`src/rtl/apb_master_bridge.sv`:
```
// APB4 requester bridge: commands are buffered in a small FIFO and issued one at a
// time as APB transfers; each result is held in a single response register.
module apb_master_bridge #(
   parameter int ADDR_WIDTH     = 32,
   parameter int DATA_WIDTH     = 32,
   parameter int CMD_DEPTH      = 2,
   parameter int TIMEOUT_CYCLES = 16,
   localparam int STRB_WIDTH    = DATA_WIDTH / 8
) (
   input  logic                  PCLK,
   input  logic                  PRESETn,
   input  logic                  cmd_valid,
   output logic                  cmd_ready,
   input  logic                  cmd_write,
   input  logic [ADDR_WIDTH-1:0] cmd_addr,
   input  logic [DATA_WIDTH-1:0] cmd_wdata,
   input  logic [STRB_WIDTH-1:0] cmd_strb,
   output logic                  rsp_valid,
   input  logic                  rsp_ready,
   output logic [DATA_WIDTH-1:0] rsp_rdata,
   output logic                  rsp_slverr,
   output logic                  rsp_timeout,
   output logic                  PSEL,
   output logic                  PENABLE,
   output logic                  PWRITE,
   output logic [ADDR_WIDTH-1:0] PADDR,
   output logic [DATA_WIDTH-1:0] PWDATA,
   output logic [STRB_WIDTH-1:0] PSTRB,
   input  logic                  PREADY,
   input  logic [DATA_WIDTH-1:0] PRDATA,
   input  logic                  PSLVERR,
   output logic [7:0]            err_cnt
);

   localparam int PW = $clog2(CMD_DEPTH);
   localparam int CW = PW + 1;
   localparam int TW = (TIMEOUT_CYCLES > 0) ? $clog2(TIMEOUT_CYCLES + 1) : 1;
   localparam logic [CW-1:0] FULL_CNT  = CW'(CMD_DEPTH);
   localparam logic [TW-1:0] TMO_LIMIT = TW'(TIMEOUT_CYCLES);

   typedef enum logic [1:0] {IDLE, SETUP, ACCESS} state_t;

   typedef struct packed {
      logic                  write;
      logic [ADDR_WIDTH-1:0] addr;
      logic [DATA_WIDTH-1:0] wdata;
      logic [STRB_WIDTH-1:0] strb;
   } cmd_t;

   cmd_t          fifo_mem [CMD_DEPTH];
   cmd_t          head;
   logic [PW-1:0] wr_ptr, rd_ptr;
   logic [CW-1:0] count;
   logic          out_of_reset;
   logic [TW-1:0] tmo_cnt;
   state_t        state, state_nxt;
   logic          push, pop, done, abort, start;

   assign cmd_ready = out_of_reset && (count < FULL_CNT);
   assign push      = cmd_valid && cmd_ready;
   assign head      = fifo_mem[rd_ptr];
   assign done      = (state == ACCESS) && PREADY;
   assign abort     = (state == ACCESS) && !PREADY && (TIMEOUT_CYCLES != 0) && (tmo_cnt == TMO_LIMIT);
   assign pop       = done || abort;
   assign PSEL      = (state != IDLE);
   assign PENABLE   = (state == ACCESS);

   // NOTE: FIFO storage has no reset; the empty count guards stale entries, so only
   // control state needs clearing and the array can map onto plain registers/RAM.
   always_ff @(posedge PCLK) begin
      if (push) begin
         fifo_mem[wr_ptr] <= '{write: cmd_write, addr: cmd_addr, wdata: cmd_wdata, strb: cmd_strb};
      end
   end

   // NOTE: sequential state uses non-blocking assignments so every register samples
   // the pre-edge values of the others, independent of statement order.
   always_ff @(posedge PCLK) begin
      if (!PRESETn) begin
         wr_ptr       <= '0;
         rd_ptr       <= '0;
         count        <= '0;
         out_of_reset <= 1'b0;
      end else begin
         out_of_reset <= 1'b1;
         if (push) wr_ptr <= wr_ptr + PW'(1);
         if (pop)  rd_ptr <= rd_ptr + PW'(1);
         count <= count + CW'(push) - CW'(pop);
      end
   end

   // NOTE: every output of this block gets a default first, so no path infers a latch.
   always_comb begin
      state_nxt = state;
      start     = 1'b0;
      case (state)
         IDLE: begin
            if ((count != '0) && !rsp_valid) begin
               state_nxt = SETUP;
               start     = 1'b1;
            end
         end
         SETUP:   state_nxt = ACCESS;
         ACCESS:  if (pop) state_nxt = IDLE;
         default: state_nxt = IDLE;
      endcase
   end

   always_ff @(posedge PCLK) begin
      if (!PRESETn) begin
         state   <= IDLE;
         tmo_cnt <= '0;
         PADDR   <= '0;
         PWRITE  <= 1'b0;
         PWDATA  <= '0;
         PSTRB   <= '0;
      end else begin
         state <= state_nxt;
         // Payload is captured once at SETUP entry; later pushes cannot disturb it.
         if (start) begin
            PADDR  <= head.addr;
            PWRITE <= head.write;
            PWDATA <= head.wdata;
            PSTRB  <= head.write ? head.strb : '0;
         end
         if (state == SETUP) begin
            tmo_cnt <= '0;
         end else if ((state == ACCESS) && !PREADY && (tmo_cnt != '1)) begin
            tmo_cnt <= tmo_cnt + TW'(1);
         end
      end
   end

   always_ff @(posedge PCLK) begin
      if (!PRESETn) begin
         rsp_valid   <= 1'b0;
         rsp_rdata   <= '0;
         rsp_slverr  <= 1'b0;
         rsp_timeout <= 1'b0;
         err_cnt     <= '0;
      end else begin
         if (done) begin
            rsp_valid   <= 1'b1;
            rsp_rdata   <= PWRITE ? '0 : PRDATA;
            rsp_slverr  <= PSLVERR;
            rsp_timeout <= 1'b0;
         end else if (abort) begin
            rsp_valid   <= 1'b1;
            rsp_rdata   <= '0;
            rsp_slverr  <= 1'b1;
            rsp_timeout <= 1'b1;
         end else if (rsp_valid && rsp_ready) begin
            rsp_valid <= 1'b0;
         end
         if (((done && PSLVERR) || abort) && (err_cnt != 8'hFF)) begin
            err_cnt <= err_cnt + 8'd1;
         end
      end
   end

endmodule
```
`config.mk`:
```
export PLATFORM = asap7
export DESIGN_NAME = apb_master_bridge
export DESIGN_NICKNAME = d
export VERILOG_FILES = /design/src/rtl/apb_master_bridge.sv
export SDC_FILE = /design/constraint.sdc
export NUM_CORES = 1
export LEC_CHECK = 0
export ABC_CLOCK_PERIOD_IN_PS = 505
export BUFFER_PORTS_ARGS = -buffer_cell BUFx2_ASAP7_75t_R
export CAP_MARGIN = 10
export CORE_ASPECT_RATIO = 0.5
export CORE_UTILIZATION = 48
export CORNER = WC
export DETAILED_ROUTE_END_ITERATION = 8
export PLACE_DENSITY = 0.72
export SYNTH_ARGS = -nofsm -noshare
export SYNTH_HDL_FRONTEND = slang
export SYNTH_SLANG_ARGS = --single-unit
```
`constraint.sdc`:
```
# times in ps, capacitances in fF
create_clock -name PCLK -period 505 [get_ports PCLK]
set_clock_uncertainty 10 [all_clocks]
set_input_delay 25.25 -clock PCLK [delete_from_list [all_inputs] [get_ports PCLK]]
set_output_delay 25.25 -clock PCLK [all_outputs]
set_load 1 [all_outputs]
```
Yosys cells after proc, flatten, opt, wreduce, memory -nomap -nowiden
Memory sizes are Yosys's and may differ from the RTL's. A register that Yosys moved wholly into a read port is not among the register bits.
Cells that the tools add are included.
{ "word_totals": {"ff_bits": 124, "ram_bits": 138, "inputBits": 107, "output_inout_bits": 115, "word_cells": 72, "memories": 1} }
{ "classes": {"add_sub_neg": 6, "n_lt_le_gt_ge": 1, "eq_ne": 7, "mux": 19, "bitwise": 1, "n_reduce_logical": 22} }
{ "mem_list": {"columns": ["memory", "depth", "width", "read_ports", "rd_ports_with_merged_regs", "write_ports", "line", "source"], "rows": [
  ["fifo_mem", 2, 69, 1, 1, 1, "50", "cmd_t fifo_mem [CMD_DEPTH];"]
]} }
{ "ops": {"columns": ["operator", "n"], "rows": [
  ["$mux 32", 3],
  ["$mux 1", 12],
  ["$logic_and 1x1->1", 10],
  ["$add 8x1->8 const B", 1],
  ["$ne 8x8->1 const B", 1],
  ["$pmux 2 s3", 1],
  ["$reduce_bool 2->1", 3],
  ["$add 5x1->5 const B", 1],
  ["$eq 5x5->1 const B", 1],
  ["$ne 5x5->1 const B", 1],
  ["$mux 2", 2],
  ["$mux 4", 1],
  ["$reduce_or 2->1", 2],
  ["$reduce_bool 3->1", 1],
  ["$add 1x1->1 const B", 2],
  ["$add 2x1->2", 1],
  ["$eq 2x1->1 const B", 1],
  ["$eq 2x2->1 const B", 1],
  ["$logic_not 1->1", 2],
  ["$logic_not 2->1", 1],
  ["$logic_or 1x1->1", 2],
  ["$lt 2x2->1 const B", 1],
  ["$ne 2x1->1 const B", 1],
  ["$ne 2x2->1 const B", 1],
  ["other kinds (3)", 3]
]} }

Depth between registers and ports, before layout
Gate-level depths: netlist of run 1.
{ "depth": {"word_depth": 6, "depth_mapped": 7, "ltp_nobuf": 5} }

Worst setup path after synthesis of run 1
No wires, ideal clock.
{ "synth_timing": {"path_kind": "register to register", "from": "register err_cnt[1]", "to": "register err_cnt[4]", "setup_ps": 29.1, "arrival_time_ps": 388.9, "required_time_ps": 465.9, "path_slack_ps": 77.0, "path_stages_with_launch": 7, "path_buffers": 1, "period_less_slack_ps": 428.0, "path_cell_list": "DFFHQNx1 > OR4x1 > OR5x1 > OA211x2 > BUFx6f > NAND2x2 > AND3x2"} }
{ "synth_via": {"elab_chain_len": 2, "word_cells_on_any_way": 3, "classes_between": "add/sub: 1; eq/ne: 1; reduce/logical: 1"} }
{ "synth_rtl": {"columns": ["item", "line", "source"], "rows": [
  ["start: declaration", "32", "output logic [7:0] err_cnt"],
  ["start signal: assignment", "156", "err_cnt <= err_cnt + 8'd1;"],
  ["branches (longest 2 deep; another with $add 8x1->8)", null, null]
]} }
Parallel ways; which one is timed is not known.
A chain may end at the register's enable or synchronous reset.

Worst setup path in the final report of run 1
{ "layout_timing": {"from": "register count[1]", "to": "memory fifo_mem[1][14] (netlist bit)"} }
{ "layout_via": {"elab_chain_len": 5} }
{ "layout_rtl": {"columns": ["item", "line", "source"], "rows": [
  ["start: declaration", "53", "logic [CW-1:0] count;"],
  ["start signal: assignment", "88", "count <= count + CW'(push) - CW'(pop);"],
  ["$lt 2x2->1", "59", "assign cmd_ready = out_of_reset && (count < FULL_CNT);"],
  ["$logic_and 1x1->1", "59", null],
  ["$logic_and 1x1->1", "60", "assign push = cmd_valid && cmd_ready;"],
  ["$mux 1", "71", "if (push) begin"],
  ["$mux 1 (not written as such)", "72", "fifo_mem[wr_ptr] <= '{write: cmd_write, addr: cmd_addr, wdata: cmd_wdata, strb: cmd_strb};"],
  ["end: declaration", "50", null]
]} }
No other way between the ends.

==> summary.md, run 1 <==
| Metric | Value |
|---|---|
| Syn avg cell area | `0.139 um2` |
| YS warnings | `1` |
| CTS resizes | `0` |
| RSZ-0062 raised after global routing | `no` |
| Post-DR vias/cell | `6.64` |
| Core area | `315 um2` |
| Leakage | `about 2600 nW` |
| Setup_tns | `0 ps` |
| Clock Root Buffer | `BUFx8` |
| First-pass GRT wire length | `5360 um` |
| Routed len/inst | `1.94 um` |
| Share of cells above drive strength 1 | `0.499` |
| Initial Utilization | `0.491` |
| Power density cells | `7200 mW/mm2` |
| Min-Delay Path Class | `in2reg` |
| # diodes | `0` |
| Post-synth top area share | `0.497` |
| Arrival time worst endpoint | `566 ps` |
| Sw Share | `0.260` |
| Die H | `14.7 um` |
| Fin crit share | `0.928` |
| DIE WIDTH | `around 27 um` |
| Row count | `46` |
| Critical Path RT | `~600 ps` |
| Total grt overflow | `0` |
| Seq/Total Area, Yosys | `0.497` |
| Post-DP HPWL | `2060 um` |
| Synth async-reset ratio | `0` |
| Part of the power in combinational logic | `0.243` |
| CTS max path bufs | `3` |
| Top FF cell, synth | `DFFHQNx1` |
| Synth area leaders | `DFFHQNx1 (50%), AO21x1 (8.2%), NOR2x1 (8.2%)` |
| Number of global-route vias before repair | `11.5k` |
| Tmin final | `469 ps` |
| Final core utilization | `0.645` |
| WHS | `6.46 ps` |
| Max VDD drop | `3120 uV` |
| Unique masters post-synth | `29` |
| Pwr Total | `~1.5 mW` |
| Max Slew Vio Count | `0` |
| Post-Route WL | `around 3400 um` |
| Clock share of power | `0.260` |
| P&R area growth vs syn | `31.5%` |
| CP startpoint kind | `flop` |
| Seq pwr share | `0.498` |
| Synthesized instance count | `1108` |
| # setup viols final | `0` |
| TritonCTS clock tree | `built` |
| Final antenna-violating net count | `0` |
| Area leader, netlist | `DFFHQNx1` |
| DR vias | `approximately 12k` |
| Largest net degree at the start of global routing | `70` |
| Crit-path max FO | `30` |
| Post-route DRC | `0` |
| Slew @ Worst Pin | `218 ps` |
| Top-count cell post-synth | `DFFHQNx1` |
| CTS H-Tree Depth | `1` |
| Fmax | `2.13 GHz` |
| Yosys reg bits | `263` |
| Status | `complete, no violations` |
| Cell Area, Synth | `154 um2` |
| Gr usage total | `0.0994` |
| Synthesized net count | `1215` |
| Critical path class | `reg2reg` |
| Switching pwr | `around 0.38 mW` |
| Clock slew seen by the registers of the worst setup and hold paths | `about 25 ps` |
| Final Hold Violating Endpoints | `0` |
| Num CTS Buffers | `15` |
| Nets | `1750` |
| Internal power | `1.08 mW` |
| CP endpoint kind | `flop` |
| Initial DRC count | `280` |
| Top Ports | `between 200 and 250` |
| Buffers on Ports | `221` |
| Drt pass-1 iters | `4` |
| Die area | `~400 um2` |
| Worst skew pair latency | `118 ps` |
| GP Congestion | `0.546` |
| Max-cap violation count | `0` |
| List of most frequent post-synthesis cells | `DFFHQNx1 (263), AO21x1 (144), NOR2x1 (144), INVx1 (126), BUFx2 (80)` |
| Sinks on Clock Net | `263` |
| Slew headroom | `0.319` |
==> final cells by class <==
cell class | count | area (um2)
repair buffers | 599 | 44.3
well taps | 116 | 3.38
flip-flops and latches | 263 | 76.7
fillers | 1527 | 112
multi-input cells | 638 | 66.2
clock inverters | 2 | 0.510
inverters | 126 | 5.58
clock buffers | 23 | 6.30
==> cell usage in the layout, fill, tap and decap left out, types with 3 or more instances in the layout <==
cell      synthesis  final
BUFx3             0      5
INVx1           126    124
AO22x1           32     32
BUFx6f            1      5
NOR2x1          144    144
BUFx8             0      3
OAI21x1           3      3
OR3x1            15     15
AOI211x1         68     68
OA211x2          69     69
OR4x1             4      4
AND2x2           44     44
OR2x2            65     65
AND3x1           12     12
AO21x1          144    144
BUFx2            80    585
XNOR2x2           3      3
AOI21x1           3      3
DFFHQNx1        263    262
BUFx5             0      4
NAND2x1          11     11
OA21x2            7      7
BUFx16f           0     12
BUFx10            0      4
AND3x2            4      4
==> routing by layer <==
| layer | up-vias | wire length (um) | GRT usage |
|---|---|---|---|
| M7 | - | 0 | 0 |
| M6 | 0 | 0 | 0 |
| M5 | 0 | 158 | 0.0272 |
| M4 | 182 | 263 | 0.0287 |
| M3 | 594 | 1750 | 0.213 |
| M2 | 6209 | 1260 | 0.212 |
| M1 | 4742 | - | - |
==> critical path: stages, from the launching register on <==
cell,delay [ps]
DFFHQNx1,99
AND3x1,74
AND2x2,79
BUFx5,85
NOR2x1,31
AO21x1,36
BUFx2,29
==> sequential cells by signal, summed over array words and instances (netlist names), 2 cells and up, named ones only <==
signal,cells
err_cnt,8
rsp_rdata,32
tmo_cnt,5
PWDATA,32
state,2
count,2
fifo_mem,138
PADDR,32
PSTRB,4
==> cells by family after synthesis <==
| kind of cell | Yosys count | share of synthesized area |
|---|---|---|
| AO/OA/AOI/OAI | 328 | 0.249 |
| AND/OR/NAND/NOR | 306 | 0.176 |
| flip-flops | 263 | 0.497 |
| buffers and inverters | 207 | 0.0744 |
| XOR/XNOR | 4 | 0.00416 |
==> final timing paths <==
path / startpoint / to / slack (ps) / cells past startpoint
min: PRDATA[10] / rsp_rdata[10] / 6 / 5
max reg2reg: count[1] / fifo_mem[1][14] / 36 / 6
min reg2reg: PWDATA[19] / PWDATA[19] / 75 / 1
max: count[1] / fifo_mem[1][14] / 36 / 6
==> metrics by stage <==
stage	area (um2)	cells	worst slack, ps
3_5_place_dp	170	1388	63.6
5_1_grt	203	1767	19.2
2_1_floorplan	154	1108	77.0
4_1_cts	198	1697	44.8
3_3_place_gp	170	1388	70.0
6_report	203	1767	36.3
==> power groups by stage <==
stage | Clock, mW | Sequential, mW | Combinational [mW]
floorplan | 0 | 0.734 | 0.223
global placement | 0 | 0.741 | 0.280
detailed placement | 0 | 0.743 | 0.283
CTS | 0.382 | 0.727 | 0.345
global route | 0.396 | 0.733 | 0.373
finish | 0.379 | 0.727 | 0.355
==> what timing repair did <==
action,in CTS,in global routing
endpoints found under the hold margin,189,40
setup endpoints to repair,0,0
setup buffers,0,0
hold buffers,284,70
(Power assumes the default switching activity.)
==> inputs of run 2 (changes only) <==
==> constraint.sdc (replaced) <==
# times in ps, capacitances in fF
create_clock -name PCLK -period 505 [get_ports PCLK]
set_clock_uncertainty 10 [all_clocks]
set_input_delay 50.5 -clock PCLK [delete_from_list [all_inputs] [get_ports PCLK]]
set_output_delay 50.5 -clock PCLK [all_outputs]
set_load 10 [all_outputs]
==> run 2 against run 1 <==
  * Critical path depth down 1
  * Register-to-register slack better by 21 ps
  * First-iteration DRC count down 6.8%
  * Fmax up 4.6%
  * Design area down 6.5%
  * Highest routed layer unchanged
==> summary.md, run 2 (synthesis results as in run 1) <==
| Metric | Value |
|---|---|
| Status | `complete, no violations` |
| Critical Path RT | `587 ps (-15 ps)` |
| Max VDD drop | `2800 uV (-10%)` |
| Critical path class | `reg2reg` |
| Final antenna-violating net count | `0 (unchanged)` |
| R2r worst-path depth | `5 (-1)` |
| Slew headroom | `0.171 (-0.148)` |
| TritonCTS clock tree | `built` |
| Share of cells above drive strength 1 | `0.442 (-0.0575)` |
| CTS max path bufs | `3 (unchanged)` |
| Largest net degree at the start of global routing | `59 (-16%)` |
| Worst hold stages | `4 (-1)` |
| Gr usage total | `0.0947 (-0.00471)` |
| R2r setup slk | `57 ps (+21 ps)` |
| Post-route DRC | `0 (unchanged)` |
| Post-DR vias/cell | `6.91 (+4.2%)` |
| Dpl cells | `1387 (-0.072%)` |
| Setup_tns | `0 ps (unchanged)` |
| Max-cap violation count | `0 (unchanged)` |
| Initial Utilization | `0.491 (unchanged)` |
| Critical Path Start | `err_cnt[1]` |
| Register Area | `76.7 um2 (unchanged)` |
| Nets | `1581 (-9.7%)` |
| Fmax | `2.23 GHz (+4.6%)` |
| # diodes | `0 (unchanged)` |
| Core area | `315 um2 (unchanged)` |
| Endpoint, Worst Hold | `rsp_rdata[14]` |
| CP endpoint kind | `flop` |
| Final Non-Filler Cells | `1597 (-9.6%)` |
| Most frequent cells in the layout | `BUFx2 (417), DFFHQNx1 (262), NOR2x1 (144), AO21x1 (144), INVx1 (124)` |
| Post-Route WL | `3190 um (-7.1%)` |
| Max Slew Vio Count | `0 (unchanged)` |
| DIE WIDTH | `27.4 um (unchanged)` |
| Max reg flops | `138 (unchanged)` |
| Tmin final | `448 ps (-20.7 ps)` |
| Finished layout cell area | `190 um2 (-6.5%)` |
| Routed len/inst | `2.00 um (+2.8%)` |
| CTS H-Tree Depth | `1 (unchanged)` |
| Fin crit share | `0.887 (-0.0409)` |
| Multi-input logic area | `66.2 um2 (unchanged)` |
| DR vias | `11.0k (-5.9%)` |
| First-pass GRT wire length | `5120 um (-4.5%)` |
| Slew @ Worst Pin | `265 ps (+47.3 ps)` |
| Final Hold Violating Endpoints | `0 (unchanged)` |
| Die H | `14.7 um (unchanged)` |
| Clock Root Buffer | `BUFx8` |
| CP startpoint kind | `flop` |
| P&R area growth vs syn | `22.9%` |
| Initial DRC count | `261 (-6.8%)` |
| WHS | `3.27 ps (-3.19 ps)` |
| Row count | `46 (unchanged)` |
| Power density cells | `7740 mW/mm2 (+7.5%)` |
| Most common cell after layout, fill and taps aside | `BUFx2` |
| Leakage | `2380 nW (-7.1%)` |
| Sinks on Clock Net | `263 (unchanged)` |
| RR Startpoint | `err_cnt[1]` |
| Worst skew pair latency | `118 ps (about the same)` |
| Placed cell area | `170 um2 (about the same)` |
| Die area | `402 um2 (unchanged)` |
| Arrival time worst endpoint | `530 ps (-36 ps)` |
| Buffers on Ports | `221 (unchanged)` |
| Pre-CTS WS | `60.4 ps (-3.15 ps)` |
| Setup slack after layout | `57.0 ps (+20.7 ps)` |
| Drt pass-1 iters | `4 (unchanged)` |
| Top reg by flops | `fifo_mem` |
| # setup viols final | `0 (unchanged)` |
| Crit-path max FO | `11 (-63%)` |
| Top Ports | `222 (unchanged)` |
| Fill cells | `1562 (+2.3%)` |
| RSZ-0062 raised after global routing | `no` |
| Min-Delay Path Class | `in2reg` |
| Total grt overflow | `0 (unchanged)` |
| Num CTS Buffers | `15 (unchanged)` |
| GP Congestion | `0.548 (+0.48%)` |
| Worst R2R End | `err_cnt[4]` |
| Clock slew seen by the registers of the worst setup and hold paths | `26 ps (about the same)` |
| Number of global-route vias before repair | `11.0k (-4.4%)` |
| Post-CTS Setup Inserts | `0 (unchanged)` |
| Worst Hold Launch | `PRDATA[14]` |
| Post-DP HPWL | `2050 um (-0.42%)` |
## run 2: cell count changes in the layout (fill, tap and decap cells not counted), sizes merged
cell | before | now
CKINVDC | 1 | 0
INV | 127 | 130
BUF | 622 | 450
## run 2: routing by layer
layer / wire, um / up-vias / GRT usage
M1: - / 4403 / -
M2: 1240 / 5867 / 0.212
M3: 1550 / 574 / 0.194
M4: 246 / 195 / 0.0256
M5: 166 / 0 / 0.0273
M6: 0 / 0 / 0
M7: 0 / - / 0
## run 2: area by class of cell
type,instances,area share
clock buffer,20,0.0278
clock inverter,4,0.00254
inverter,126,0.0294
multi-input combinational,638,0.349
sequential,263,0.404
tap,116,0.0178
timing repair buffer,430,0.169
## run 2: per-stage QoR
stage / power (mW) / util
3_3_place_gp: 1.12 / 0.542
3_5_place_dp: 1.12 / 0.542
4_1_cts: 1.47 / 0.600
6_report: 1.47 / 0.603
2_1_floorplan: 1.05 / -
5_1_grt: 1.51 / 0.603
## run 2: worst max-delay path, stage by stage, from the launching register on
cell	delay (ps)
DFFHQNx1	97
OR4x1	80
OR5x1	76
OA211x2	86
NAND2x2	27
AND3x2	43
## run 2: worst max-delay path by stage
| stage | slack (ps) | depth (start not counted) | endpoint |
|---|---|---|---|
| after floorplan | 77 | 6 | err_cnt[4] |
| after global placement | 69 | 5 | err_cnt[1] |
| after detailed placement | 60 | 5 | err_cnt[1] |
| after CTS | 59 | 5 | err_cnt[4] |
| after global routing | 47 | 5 | err_cnt[4] |
| final | 57 | 5 | err_cnt[4] |
## run 2: where the power goes
| group | switching (mW) | total (mW) | internal [mW] | leakage [nW] |
|---|---|---|---|---|
| clock network | 0.167 | 0.343 | 0.176 | 122 |
| registers | 0.0664 | 0.727 | 0.660 | 752 |
| logic | 0.224 | 0.399 | 0.174 | 1510 |
## run 2: repair_timing
item / CTS / global route
resized for setup: 0 / 0
hold buffers: 173 / 13
endpoints found under the setup margin: 0 / 0
hold endpoints to repair: 172 / 13
